$ cat src/rtl/fir_pkg.sv
// -----------------------------------------------------------------------------
// fir_pkg
//   Shared definitions for the FIR filter family (decimating fir and fir_interp).
//   - QUANT_BITS : fractional bits of the Q10 coefficient format
//   - ACC_GUARD  : extra accumulator headroom bits, 8 when FIR_INTERP_SAT_EN is
//                  defined (saturating build), 0 otherwise (wrapping build)
//   - fir_interp_state_t : READ / MAC / WRITE sequencer states
//   - dequantize : drops QUANT_BITS fractional bits, rounding toward zero
// -----------------------------------------------------------------------------
package fir_pkg;

  localparam int QUANT_BITS = 10;

  // Working width of dequantize; wide enough for any 2*DATA_SIZE product we use.
  localparam int DEQ_W = 128;

`ifdef FIR_INTERP_SAT_EN
  localparam int ACC_GUARD = 8;
`else
  localparam int ACC_GUARD = 0;
`endif

  typedef enum logic [1:0] {
    READ  = 2'd0,
    MAC   = 2'd1,
    WRITE = 2'd2
  } fir_interp_state_t;

  // Plain >>> would round negative products toward -inf; shifting the
  // magnitude instead makes e.g. -1 * 1 come out as 0, not -1.
  function automatic logic signed [DEQ_W-1:0] dequantize(
    input logic signed [DEQ_W-1:0] p
  );
    logic signed [DEQ_W-1:0] mag;
    logic signed [DEQ_W-1:0] result;
    if (p[DEQ_W-1]) begin
      mag    = -p;
      result = -(mag >>> QUANT_BITS);
    end else begin
      result = p >>> QUANT_BITS;
    end
    return result;
  endfunction

endpackage

$ cat src/rtl/fir_interp_mac.sv
// -----------------------------------------------------------------------------
// fir_interp_mac
//   Combinational multiply-accumulate step of the serial polyphase FIR:
//     sum = acc + dequantize(sample * coeff)
//   The product is kept at full 2*DATA_SIZE precision before dequantizing.
//   Accumulator width comes from ACC_GUARD, i.e. from FIR_INTERP_SAT_EN.
// Ports
//   sample  in   DATA_SIZE  delay-line tap value
//   coeff   in   DATA_SIZE  prototype coefficient (Q10)
//   acc     in   ACC_W      running accumulator
//   sum     out  ACC_W      updated accumulator (wraps mod 2^ACC_W)
// -----------------------------------------------------------------------------
module fir_interp_mac
  import fir_pkg::*;
#(
  parameter int DATA_SIZE = 32,
  parameter int ACC_W     = DATA_SIZE + ACC_GUARD
) (
  input  logic signed [DATA_SIZE-1:0] sample,
  input  logic signed [DATA_SIZE-1:0] coeff,
  input  logic signed [ACC_W-1:0]     acc,
  output logic signed [ACC_W-1:0]     sum
);

  logic signed [2*DATA_SIZE-1:0] product;
  logic signed [DEQ_W-1:0]       term;

  // NOTE: every variable gets a value on every pass through always_comb;
  // a path that leaves one unassigned would infer a latch.
  always_comb begin
    product = (2*DATA_SIZE)'(sample) * (2*DATA_SIZE)'(coeff);
    term    = dequantize(DEQ_W'(product));
    sum     = acc + ACC_W'(term);
  end

endmodule

$ cat src/rtl/fir_interp.sv
// -----------------------------------------------------------------------------
// fir_interp
//   Polyphase interpolating FIR. Pops one sample from the input FIFO, then for
//   each phase 0..INTERP-1 runs PHASE_TAPS serial MAC cycles and pushes one
//   output sample: INTERP outputs per input, INTERP*(PHASE_TAPS+1)+1 cycles per
//   input without backpressure.
//   Build option FIR_INTERP_SAT_EN: wider accumulator and output saturation to
//   the DATA_SIZE signed range; without it the accumulator wraps.
// Ports
//   clock       in   1          single clock, posedge
//   reset       in   1          synchronous, active-high
//   x_in        in   DATA_SIZE  input FIFO head (first-word fall-through)
//   x_rd_en     out  1          input FIFO pop
//   x_empty     in   1          input FIFO empty
//   y_out       out  DATA_SIZE  output sample (0 outside WRITE)
//   y_wr_en     out  1          output FIFO push
//   y_out_full  in   1          output FIFO full
// -----------------------------------------------------------------------------
module fir_interp
  import fir_pkg::*;
#(
  parameter int                              TAPS         = 32,
  parameter int                              INTERP       = 4,
  parameter int                              DATA_SIZE    = 32,
  parameter logic [0:TAPS-1][DATA_SIZE-1:0]  GLOBAL_COEFF = '0
) (
  input  logic                 clock,
  input  logic                 reset,
  input  logic [DATA_SIZE-1:0] x_in,
  output logic                 x_rd_en,
  input  logic                 x_empty,
  output logic [DATA_SIZE-1:0] y_out,
  output logic                 y_wr_en,
  input  logic                 y_out_full
);

  localparam int PHASE_TAPS = TAPS / INTERP;
  localparam int ACC_W      = DATA_SIZE + ACC_GUARD;
  localparam int TAP_W      = (PHASE_TAPS > 1) ? $clog2(PHASE_TAPS) : 1;
  localparam int PHASE_W    = (INTERP > 1) ? $clog2(INTERP) : 1;
  localparam int COEFF_W    = (TAPS > 1) ? $clog2(TAPS) : 1;

  localparam logic [TAP_W-1:0]   LAST_TAP   = TAP_W'(PHASE_TAPS - 1);
  localparam logic [PHASE_W-1:0] LAST_PHASE = PHASE_W'(INTERP - 1);

  fir_interp_state_t           state;
  logic signed [DATA_SIZE-1:0] delay [PHASE_TAPS];  // delay[0] is newest
  logic signed [ACC_W-1:0]     acc;
  logic signed [ACC_W-1:0]     acc_next;
  logic [TAP_W-1:0]            tap_cnt;
  logic [PHASE_W-1:0]          phase_cnt;
  logic [COEFF_W-1:0]          coeff_idx;
  logic [DATA_SIZE-1:0]        y_value;

  // Polyphase decomposition: phase p uses prototype taps p, p+INTERP, ...
  assign coeff_idx = COEFF_W'(int'(tap_cnt) * INTERP + int'(phase_cnt));

  fir_interp_mac #(
    .DATA_SIZE (DATA_SIZE),
    .ACC_W     (ACC_W)
  ) u_mac (
    .sample (delay[tap_cnt]),
    .coeff  ($signed(GLOBAL_COEFF[coeff_idx])),
    .acc    (acc),
    .sum    (acc_next)
  );

`ifdef FIR_INTERP_SAT_EN
  localparam logic signed [ACC_W-1:0] SAT_MAX = ACC_W'({1'b0, {(DATA_SIZE-1){1'b1}}});
  localparam logic signed [ACC_W-1:0] SAT_MIN = ~SAT_MAX;

  always_comb begin
    if (acc > SAT_MAX)      y_value = SAT_MAX[DATA_SIZE-1:0];
    else if (acc < SAT_MIN) y_value = SAT_MIN[DATA_SIZE-1:0];
    else                    y_value = acc[DATA_SIZE-1:0];
  end
`else
  assign y_value = acc;
`endif

  // FIFO handshakes are combinational so a pop/push costs no extra cycle.
  // Gating with reset keeps all outputs quiet while reset is held, even if the
  // sequencer was caught in WRITE.
  always_comb begin
    x_rd_en = (state == READ)  && !x_empty    && !reset;
    y_wr_en = (state == WRITE) && !y_out_full && !reset;
    y_out   = ((state == WRITE) && !reset) ? y_value : '0;
  end

  // NOTE: sequential state uses non-blocking assignments so every register
  // samples pre-edge values; the delay-line shift below depends on that.
  always_ff @(posedge clock) begin
    if (reset) begin
      state     <= READ;
      acc       <= '0;
      tap_cnt   <= '0;
      phase_cnt <= '0;
      // NOTE: the delay line is a handful of flops, not a RAM, so it is
      // cleared on reset; a restarted stream must not see stale history.
      for (int i = 0; i < PHASE_TAPS; i++) delay[i] <= '0;
    end else begin
      unique case (state)
        READ: begin
          if (x_rd_en) begin
            delay[0] <= x_in;
            for (int i = 1; i < PHASE_TAPS; i++) delay[i] <= delay[i-1];
            acc       <= '0;
            tap_cnt   <= '0;
            phase_cnt <= '0;
            state     <= MAC;
          end
        end
        MAC: begin
          acc <= acc_next;
          if (tap_cnt == LAST_TAP) state <= WRITE;
          else                     tap_cnt <= tap_cnt + 1'b1;
        end
        WRITE: begin
          // While the output FIFO is full, acc and phase stay put so y_out holds.
          if (y_wr_en) begin
            if (phase_cnt == LAST_PHASE) begin
              state <= READ;
            end else begin
              phase_cnt <= phase_cnt + 1'b1;
              acc       <= '0;
              tap_cnt   <= '0;
              state     <= MAC;
            end
          end
        end
        default: state <= READ;
      endcase
    end
  end

endmodule
$ cat config.mk
export PLATFORM = asap7
export DESIGN_NAME = fir_interp
export DESIGN_NICKNAME = d
export VERILOG_FILES = /design/src/rtl/fir_pkg.sv /design/src/rtl/fir_interp_mac.sv /design/src/rtl/fir_interp.sv
export SDC_FILE = /design/constraint.sdc
export NUM_CORES = 1
export LEC_CHECK = 0
export ABC_AREA = 1
export ABC_CLOCK_PERIOD_IN_PS = 150
export BUFFER_PORTS_ARGS = -buffer_cell BUFx4_ASAP7_75t_R
export CORE_ASPECT_RATIO = 1.2
export CORE_UTILIZATION = 34
export CORNER = BC
export CTS_BUF_LIST = BUFx4_ASAP7_75t_R
export CTS_CLUSTER_DIAMETER = 30
export DETAILED_ROUTE_END_ITERATION = 8
export PLACE_DENSITY = 0.82
export RECOVER_POWER = 25
export SLEW_MARGIN = 20
export SYNTH_ARGS = -nofsm -noshare
export SYNTH_HDL_FRONTEND = slang
export SYNTH_SLANG_ARGS = --single-unit
$ cat constraint.sdc
# times in ps, capacitances in fF
create_clock -name clock -period 150 [get_ports clock]
set_input_delay 22.5 -clock clock [delete_from_list [all_inputs] [get_ports clock]]
set_output_delay 22.5 -clock clock [all_outputs]
set_load 0.5 [all_outputs]
==> summary.txt, run 1 <==
Status
  – Status: complete, but fails checks
  – Failing checks: setup timing

Detailed routing
  – Drt wl/cell: 0.937 µm
  – DR vias: 534
  – DR vias/cell: 3.76
  – DRC Markers: 0
  – DR pass1 iterations: 2
  – Detailed Route WL: 133 µm
  – 1st-iter DRT viols: 5
  – Antenna-violating nets left: 0

Power
  – Leakage: 5.69 nW
  – VDD IR-drop max: 12.1 mV
  – Clock power frac: 16.8%
  – Internal power: 286 µW
  – Sw frac: 39.3%
  – Sequential power share: 25.2%
  – Combinational Power Share: 58.0%
  – NetSw: 185 µW
  – Power Density: 44400 nW/µm²

Job
  – Max Cap Viol: 0

Timing
  – Unrepaired setup endpoints after global routing: yes
  – Peak Freq: 6270 MHz
  – Period minus WS final: 159 ps
  – Hold Slack: 13.5 ps
  – Fin. max-slew vios: 0
  – Worst Skew: 1.27 ps
  – Final hold vios: 0
  – Slew margin rel.: 89.2%
  – Final setup margin: -9.39 ps
  – Tightest Pin Transition: 34.7 ps
  – # setup viols final: 2
  – Final period utilization: 106%

Critical path
  – Startpoint type of the worst setup path: flop
  – WP data required: 128 ps
  – Crit. End Element: output pin
  – Highest net fanout along the worst path: 3
  – CP Data Arrival Time: 137 ps
  – CP Class: reg -> out

Clock network
  – TritonCTS clock tree: done
  – CTS Hold Bufs: 0
  – CTS Root Cell: BUFx4
  – Max Root-Sink Buffers: 2
  – CTS buffer count: 3
  – Clock slew at reported path FFs: 10 ps
  – Worst-Skew Late Latency: 35 ps
  – CTS H-tree lvls: 1
  – # clock sinks: 7

Synthesis
  – Post-synth top cells: BUFx2 (32), DFFHQNx1 (7), INVx1 (7), NAND2x1 (7), AOI21x1 (6)
  – Cell count after synthesis: 84
  – Netlist cell types: 18
  – Mean post-synth cell area: 0.102 µm²
  – Post-synthesis register bit count: 7
  – Seq/Total Area, Yosys: 23.9%
  – Prevailing post-synth register cell: DFFHQNx1
  – Area share of the largest cell type after synthesis: 27.4%
  – Top post-synthesis cells by area: BUFx2 (27%), DFFHQNx1 (24%), AOI21x1 (8.2%)
  – FFs w/ async S/R, synth: 0%
  – Area leader, netlist: BUFx2
  – Yosys warns: 1
  – Most common cell in the netlist: BUFx2
  – Mapped Area: 8.53 µm²

Global routing
  – Number of global-route vias before repair: 578
  – First-pass GRT wire length: 216 µm
  – GRT overflow: 0
  – Tot GR Track Use: 3.50%
  – Largest net degree at the start of global routing: 6

Floorplanning
  – Die Ht: 7.49 µm
  – Starting density of the core: 34.8%
  – Die ar.: 49.2 µm²
  – Io pins: 70
  – Rows: 20
  – Core Area: 24.5 µm²
  – Die Wd: 6.57 µm

Placement
  – DP HPWL: 118 µm
  – Port Buffers: 5
  – Cells after DPL: 133
  – RD Place Congestion: 0.480

Hold path
  – Worst hold path class: in -> reg

Cells and area
  – Nets@finish: 139
  – Layout cell share with drive strength beyond 1: 31.4%
  – Diode count: 0
  – Area Growth Syn to Fin: 24.3%
  – Non-filler cells, final: 142
metrics by stage:
step / TNS (ps) / setup WS (ps) / total power [mW] / utilization (%) / instance area, µm²
floorplan: 0 / 5.39 / 0.309 / - / 9.89
global placement: 0 / 4.80 / 0.348 / 39.2 / 9.61
detailed placement: 0 / 2.81 / 0.351 / 39.2 / 9.61
CTS: -16.1 / -9.85 / 0.462 / 42.8 / 10.5
global route: -36.7 / -13.7 / 0.491 / 43.3 / 10.6
finish: -14.2 / -9.39 / 0.471 / 43.3 / 10.6
final timing paths:
check / cells past startpoint / slack (ps) / endpoint / startpoint
min reg2reg: 1 / 39 / phase_cnt[1]$_SDFFE_PP0P_ / phase_cnt[1]$_SDFFE_PP0P_
min: 3 / 13 / phase_cnt[1]$_SDFFE_PP0P_ / reset
max: 4 / -9 / y_wr_en / state[1]$_SDFFE_PP0P_
max reg2reg: 7 / 2 / tap_cnt[0]$_SDFFE_PP0P_ / state[1]$_SDFFE_PP0P_
layer usage:
| layer | up-vias | GRT usage, % | wire [µm] |
|---|---|---|---|
| M4 | 20 | 3.49 | 26 |
| M7 | - | 0 | 0 |
| M1 | 228 | - | - |
| M5 | 0 | 3.05 | 14 |
| M3 | 44 | 5.68 | 54 |
| M6 | 0 | 0 | 0 |
| M2 | 242 | 5.53 | 37 |
kinds of logic (layout without fill, tap and decap cells):
family / after synthesis / in the layout / synth area share (%)
AO/OA/AOI/OAI: 12 / 12 / 15.2
buffers and inverters: 42 / 29 / 34.0
flip-flops: 7 / 7 / 23.9
other: 1 / 32 / 0.513
AND/OR/NAND/NOR: 22 / 22 / 26.3
critical path, stage by stage, from the launching register on:
cell and delay (ps):
DFFHQNx1 42, INVx1 13, BUFx3 15, AND3x4 20, BUFx6f 11
power groups by stage:
| stage | registers, mW | clock network (mW) | logic, mW |
|---|---|---|---|
| after floorplan | 0.128 | 0 | 0.182 |
| after global placement | 0.126 | 0 | 0.222 |
| after detailed placement | 0.127 | 0 | 0.225 |
| after CTS | 0.119 | 0.0798 | 0.263 |
| after global routing | 0.119 | 0.0829 | 0.289 |
| final | 0.118 | 0.0792 | 0.273 |
what timing repair did:
| action | in CTS | in global routing |
|---|---|---|
| setup endpoints to repair | 2 | 5 |
| resized for setup | 4 | 1 |
| setup buffers | 4 | 1 |
| gates cloned | 0 | 0 |
| pin swaps | 2 | 7 |
state kept, by name, indices dropped and copies added (netlist names):
register and count:
state 2, tap_cnt 3, phase_cnt 2
cell usage in the layout, fill, tap and decap left out, types with 3 or more instances in the layout:
| master | instances |
|---|---|
| TIELOx1 | 32 |
| BUFx3 | 11 |
| INVx1 | 7 |
| NAND2x1 | 7 |
| DFFHQNx1 | 7 |
| AOI21x1 | 6 |
| BUFx4 | 6 |
| NOR2x1 | 5 |
| NOR2x2 | 4 |
| OA21x2 | 3 |
| INVx2 | 3 |
cell type report:
type / instances / area [µm²]
clock buffers: 3 / 0.306
clock inverters: 1 / 0.0583
fillers: 141 / 13.9
inverters: 9 / 0.423
multi-input cells: 34 / 3.65
flip-flops and latches: 7 / 2.04
well taps: 40 / 1.17
tie cells: 32 / 1.40
repair buffers: 16 / 1.56
No activity file was read; power rests on OpenSTA's default activity.
==> run 2: changes to the inputs <==
ABC_CLOCK_PERIOD_IN_PS = 185   (was 150)
CORE_UTILIZATION = 41   (was 34)
PLACE_DENSITY = 0.91   (was 0.82)
clock period = 185 ps   (was 150 ps; I/O delays follow)
==> summary.txt, run 2 (same netlist as run 1, synthesis figures left out) <==
Floorplanning
  – Die Wd: 6.16 µm (was 6.57 µm)
  – Starting density of the core: 42.8% (was 34.8%)
  – Rows: 18 (was 20)
  – Die Ht: 7.00 µm (was 7.49 µm)
  – Die ar.: 43.1 µm² (was 49.2 µm²)
  – Io pins: 70 (unchanged)
  – Core Area: 19.9 µm² (was 24.5 µm²)

Detailed routing
  – Length of routed M4 wiring: 28 µm (was 26 µm)
  – DR vias/cell: 4.20 (was 3.76)
  – Top routing layer in use: M5 (unchanged)
  – DR pass1 iterations: 1 (was 2)
  – DRC Markers: 0 (unchanged)
  – Drt wl/cell: 0.992 µm (was 0.937 µm)
  – DR vias: 534 (unchanged)
  – M2 Routed Length: 33 µm (was 37 µm)
  – DR WL M3: 53 µm (was 54 µm)
  – Detailed Route WL: 126 µm (was 133 µm)
  – Antenna-violating nets left: 0 (unchanged)
  – 1st-iter DRT viols: 0 (was 5)

Cells and area
  – Commonest non-fill, non-tap cell in the layout: TIELOx1 (unchanged)
  – Biggest regs: tap_cnt x3, phase_cnt x2, state x2 (unchanged)
  – Final Util: 47.0% (was 43.3%)
  – Diode count: 0 (unchanged)
  – Area Growth Syn to Fin: 9.92% (was 24.3%)
  – Reg with most FFs: tap_cnt (unchanged)
  – Layout cell share with drive strength beyond 1: 23.1% (was 31.4%)
  – Nets@finish: 128 (was 139)
  – Max FFs per register: 3 (unchanged)
  – Most frequent cells in the layout: TIELOx1 (32), BUFx4 (9), INVx1 (7), NAND2x1 (7), DFFHQNx1 (7) (was TIELOx1 (32), BUFx3 (11), INVx1 (7), NAND2x1 (7), DFFHQNx1 (7))

Timing
  – # setup viols final: 0 (was 2)
  – Setup TNS: 0 ps (was -14.2 ps)
  – Final period utilization: 95.6%
  – Worst Skew: 0.917 ps (was 1.27 ps)
  – Hold Slack: 10.6 ps (was 13.5 ps)
  – Peak Freq: 5650 MHz
  – Slew margin rel.: 88.4% (was 89.2%)
  – Unrepaired setup endpoints after global routing: no (was yes)
  – Tightest Pin Transition: 37.2 ps (was 34.7 ps)
  – Final hold vios: 0 (unchanged)
  – Fin. max-slew vios: 0 (unchanged)
  – Period minus WS final: 177 ps

Critical path
  – Crit path buffers/inverters: 2 (was 3)
  – CP max stage cell: DFFHQNx1 (unchanged)
  – CP Data Arrival Time: 149 ps (was 137 ps)
  – Kind of cell adding the most delay to the critical path: flip-flops (unchanged)
  – WP data required: 157 ps (was 128 ps)
  – Crit-path max cell delay: 48 ps (was 42 ps)
  – CP Class: reg -> out (unchanged)
  – Highest net fanout along the worst path: 4 (was 3)
  – Startpoint type of the worst setup path: flop (unchanged)
  – Worst path cell trace: NAND2x1, INVx1, AND2x2, BUFx4 (was INVx1, BUFx3, AND3x4, BUFx6f)
  – Crit. End Element: output pin (unchanged)

Global routing
  – Tot GR Track Use: 3.78% (was 3.50%)
  – GRT overflow: 0 (unchanged)
  – Number of global-route vias before repair: 571 (was 578)
  – First-pass GRT wire length: 204 µm (was 216 µm)
  – Largest net degree at the start of global routing: 9 (was 6)

Power
  – Final Power: 326 µW (was 471 µW)
  – Leakage: 4.54 nW (was 5.69 nW)
  – Power Density: 34800 nW/µm² (was 44400 nW/µm²)
  – Sequential power share: 31.6% (was 25.2%)
  – Combinational Power Share: 46.0% (was 58.0%)
  – Internal power: 192 µW (was 286 µW)
  – Sw frac: 41.2% (was 39.3%)
  – Clock power frac: 22.4% (was 16.8%)
  – NetSw: 135 µW (was 185 µW)
  – VDD IR-drop max: 9.36 mV (was 12.1 mV)

Clock network
  – Clock slew at reported path FFs: 10 ps (about the same)
  – CTS resizes: 0 (was 4)
  – Max Root-Sink Buffers: 2 (unchanged)
  – CTS Hold Bufs: 0 (unchanged)
  – CTS H-tree lvls: 1 (unchanged)
  – # clock sinks: 7 (unchanged)
  – CTS buffer count: 3 (unchanged)
  – CTS Root Cell: BUFx4 (unchanged)
  – Setup Buffers After CTS: 0 (was 4)
  – TritonCTS clock tree: done (unchanged)
  – Worst-Skew Late Latency: 34 ps (was 35 ps)

Placement
  – RD Place Congestion: 0.467 (was 0.480)
  – Port Buffers: 5 (unchanged)
  – DP HPWL: 114 µm (was 118 µm)

Hold path
  – Worst hold path class: in -> reg (unchanged)

Status
  – Status: finished, final reports clean (was complete, but fails checks)

Job
  – Max Cap Viol: 0 (unchanged)
==> run 2: cell types whose count changed in the layout (fill, tap and decap cells not counted) <==
| cell | delta |
|---|---|
| BUFx3 | -11 |
| BUFx6f | -2 |
| AND3x4 | -1 |
| INVx2 | -1 |
| BUFx4 | +3 |
| AND3x2 | +1 |
==> run 2: metrics by stage <==
stage / area, µm² / worst slack, ps / instances
4_1_cts: 9.37 / 8.19 / 127
3_5_place_dp: 8.97 / 30.2 / 123
6_report: 9.37 / 8.05 / 127
2_1_floorplan: 9.89 / 40.4 / 115
5_1_grt: 9.37 / 3.11 / 127
3_3_place_gp: 8.97 / 31.9 / 123
==> run 2: layout make-up <==
type / count / area [µm²]
clock buffers: 4 / 0.408
flip-flops and latches: 7 / 2.04
fillers: 124 / 10.6
tie cells: 32 / 1.40
inverters: 9 / 0.423
well taps: 36 / 1.05
multi-input cells: 34 / 3.54
repair buffers: 5 / 0.510
==> run 2: final timing paths <==
check / from / end / slack, ps / depth (start not counted)
worst max-delay path: state[0]$_SDFFE_PP0P_ / x_rd_en / 8 / 4
worst min-delay path: reset / tap_cnt[2]$_SDFFE_PP0P_ / 11 / 2
worst max register to register: state[0]$_SDFFE_PP0P_ / tap_cnt[1]$_SDFFE_PP0P_ / 32 / 6
worst min register to register: phase_cnt[1]$_SDFFE_PP0P_ / phase_cnt[1]$_SDFFE_PP0P_ / 39 / 1
==> run 2: power groups by stage <==
stage	sequential, mW	combinational (mW)	clock (mW)
floorplan	0.104	0.147	0
global placement	0.105	0.147	0
detailed placement	0.105	0.149	0
CTS	0.103	0.150	0.0737
global route	0.105	0.158	0.0765
finish	0.103	0.150	0.0731
==> run 2: per-layer routing <==
metal / GRT usage (%) / vias to the layer above
M5: 2.58 / 0
M2: 5.59 / 263
M6: 0 / 0
M4: 4.33 / 20
M7: 0 / -
M3: 6.57 / 44
M1: - / 207
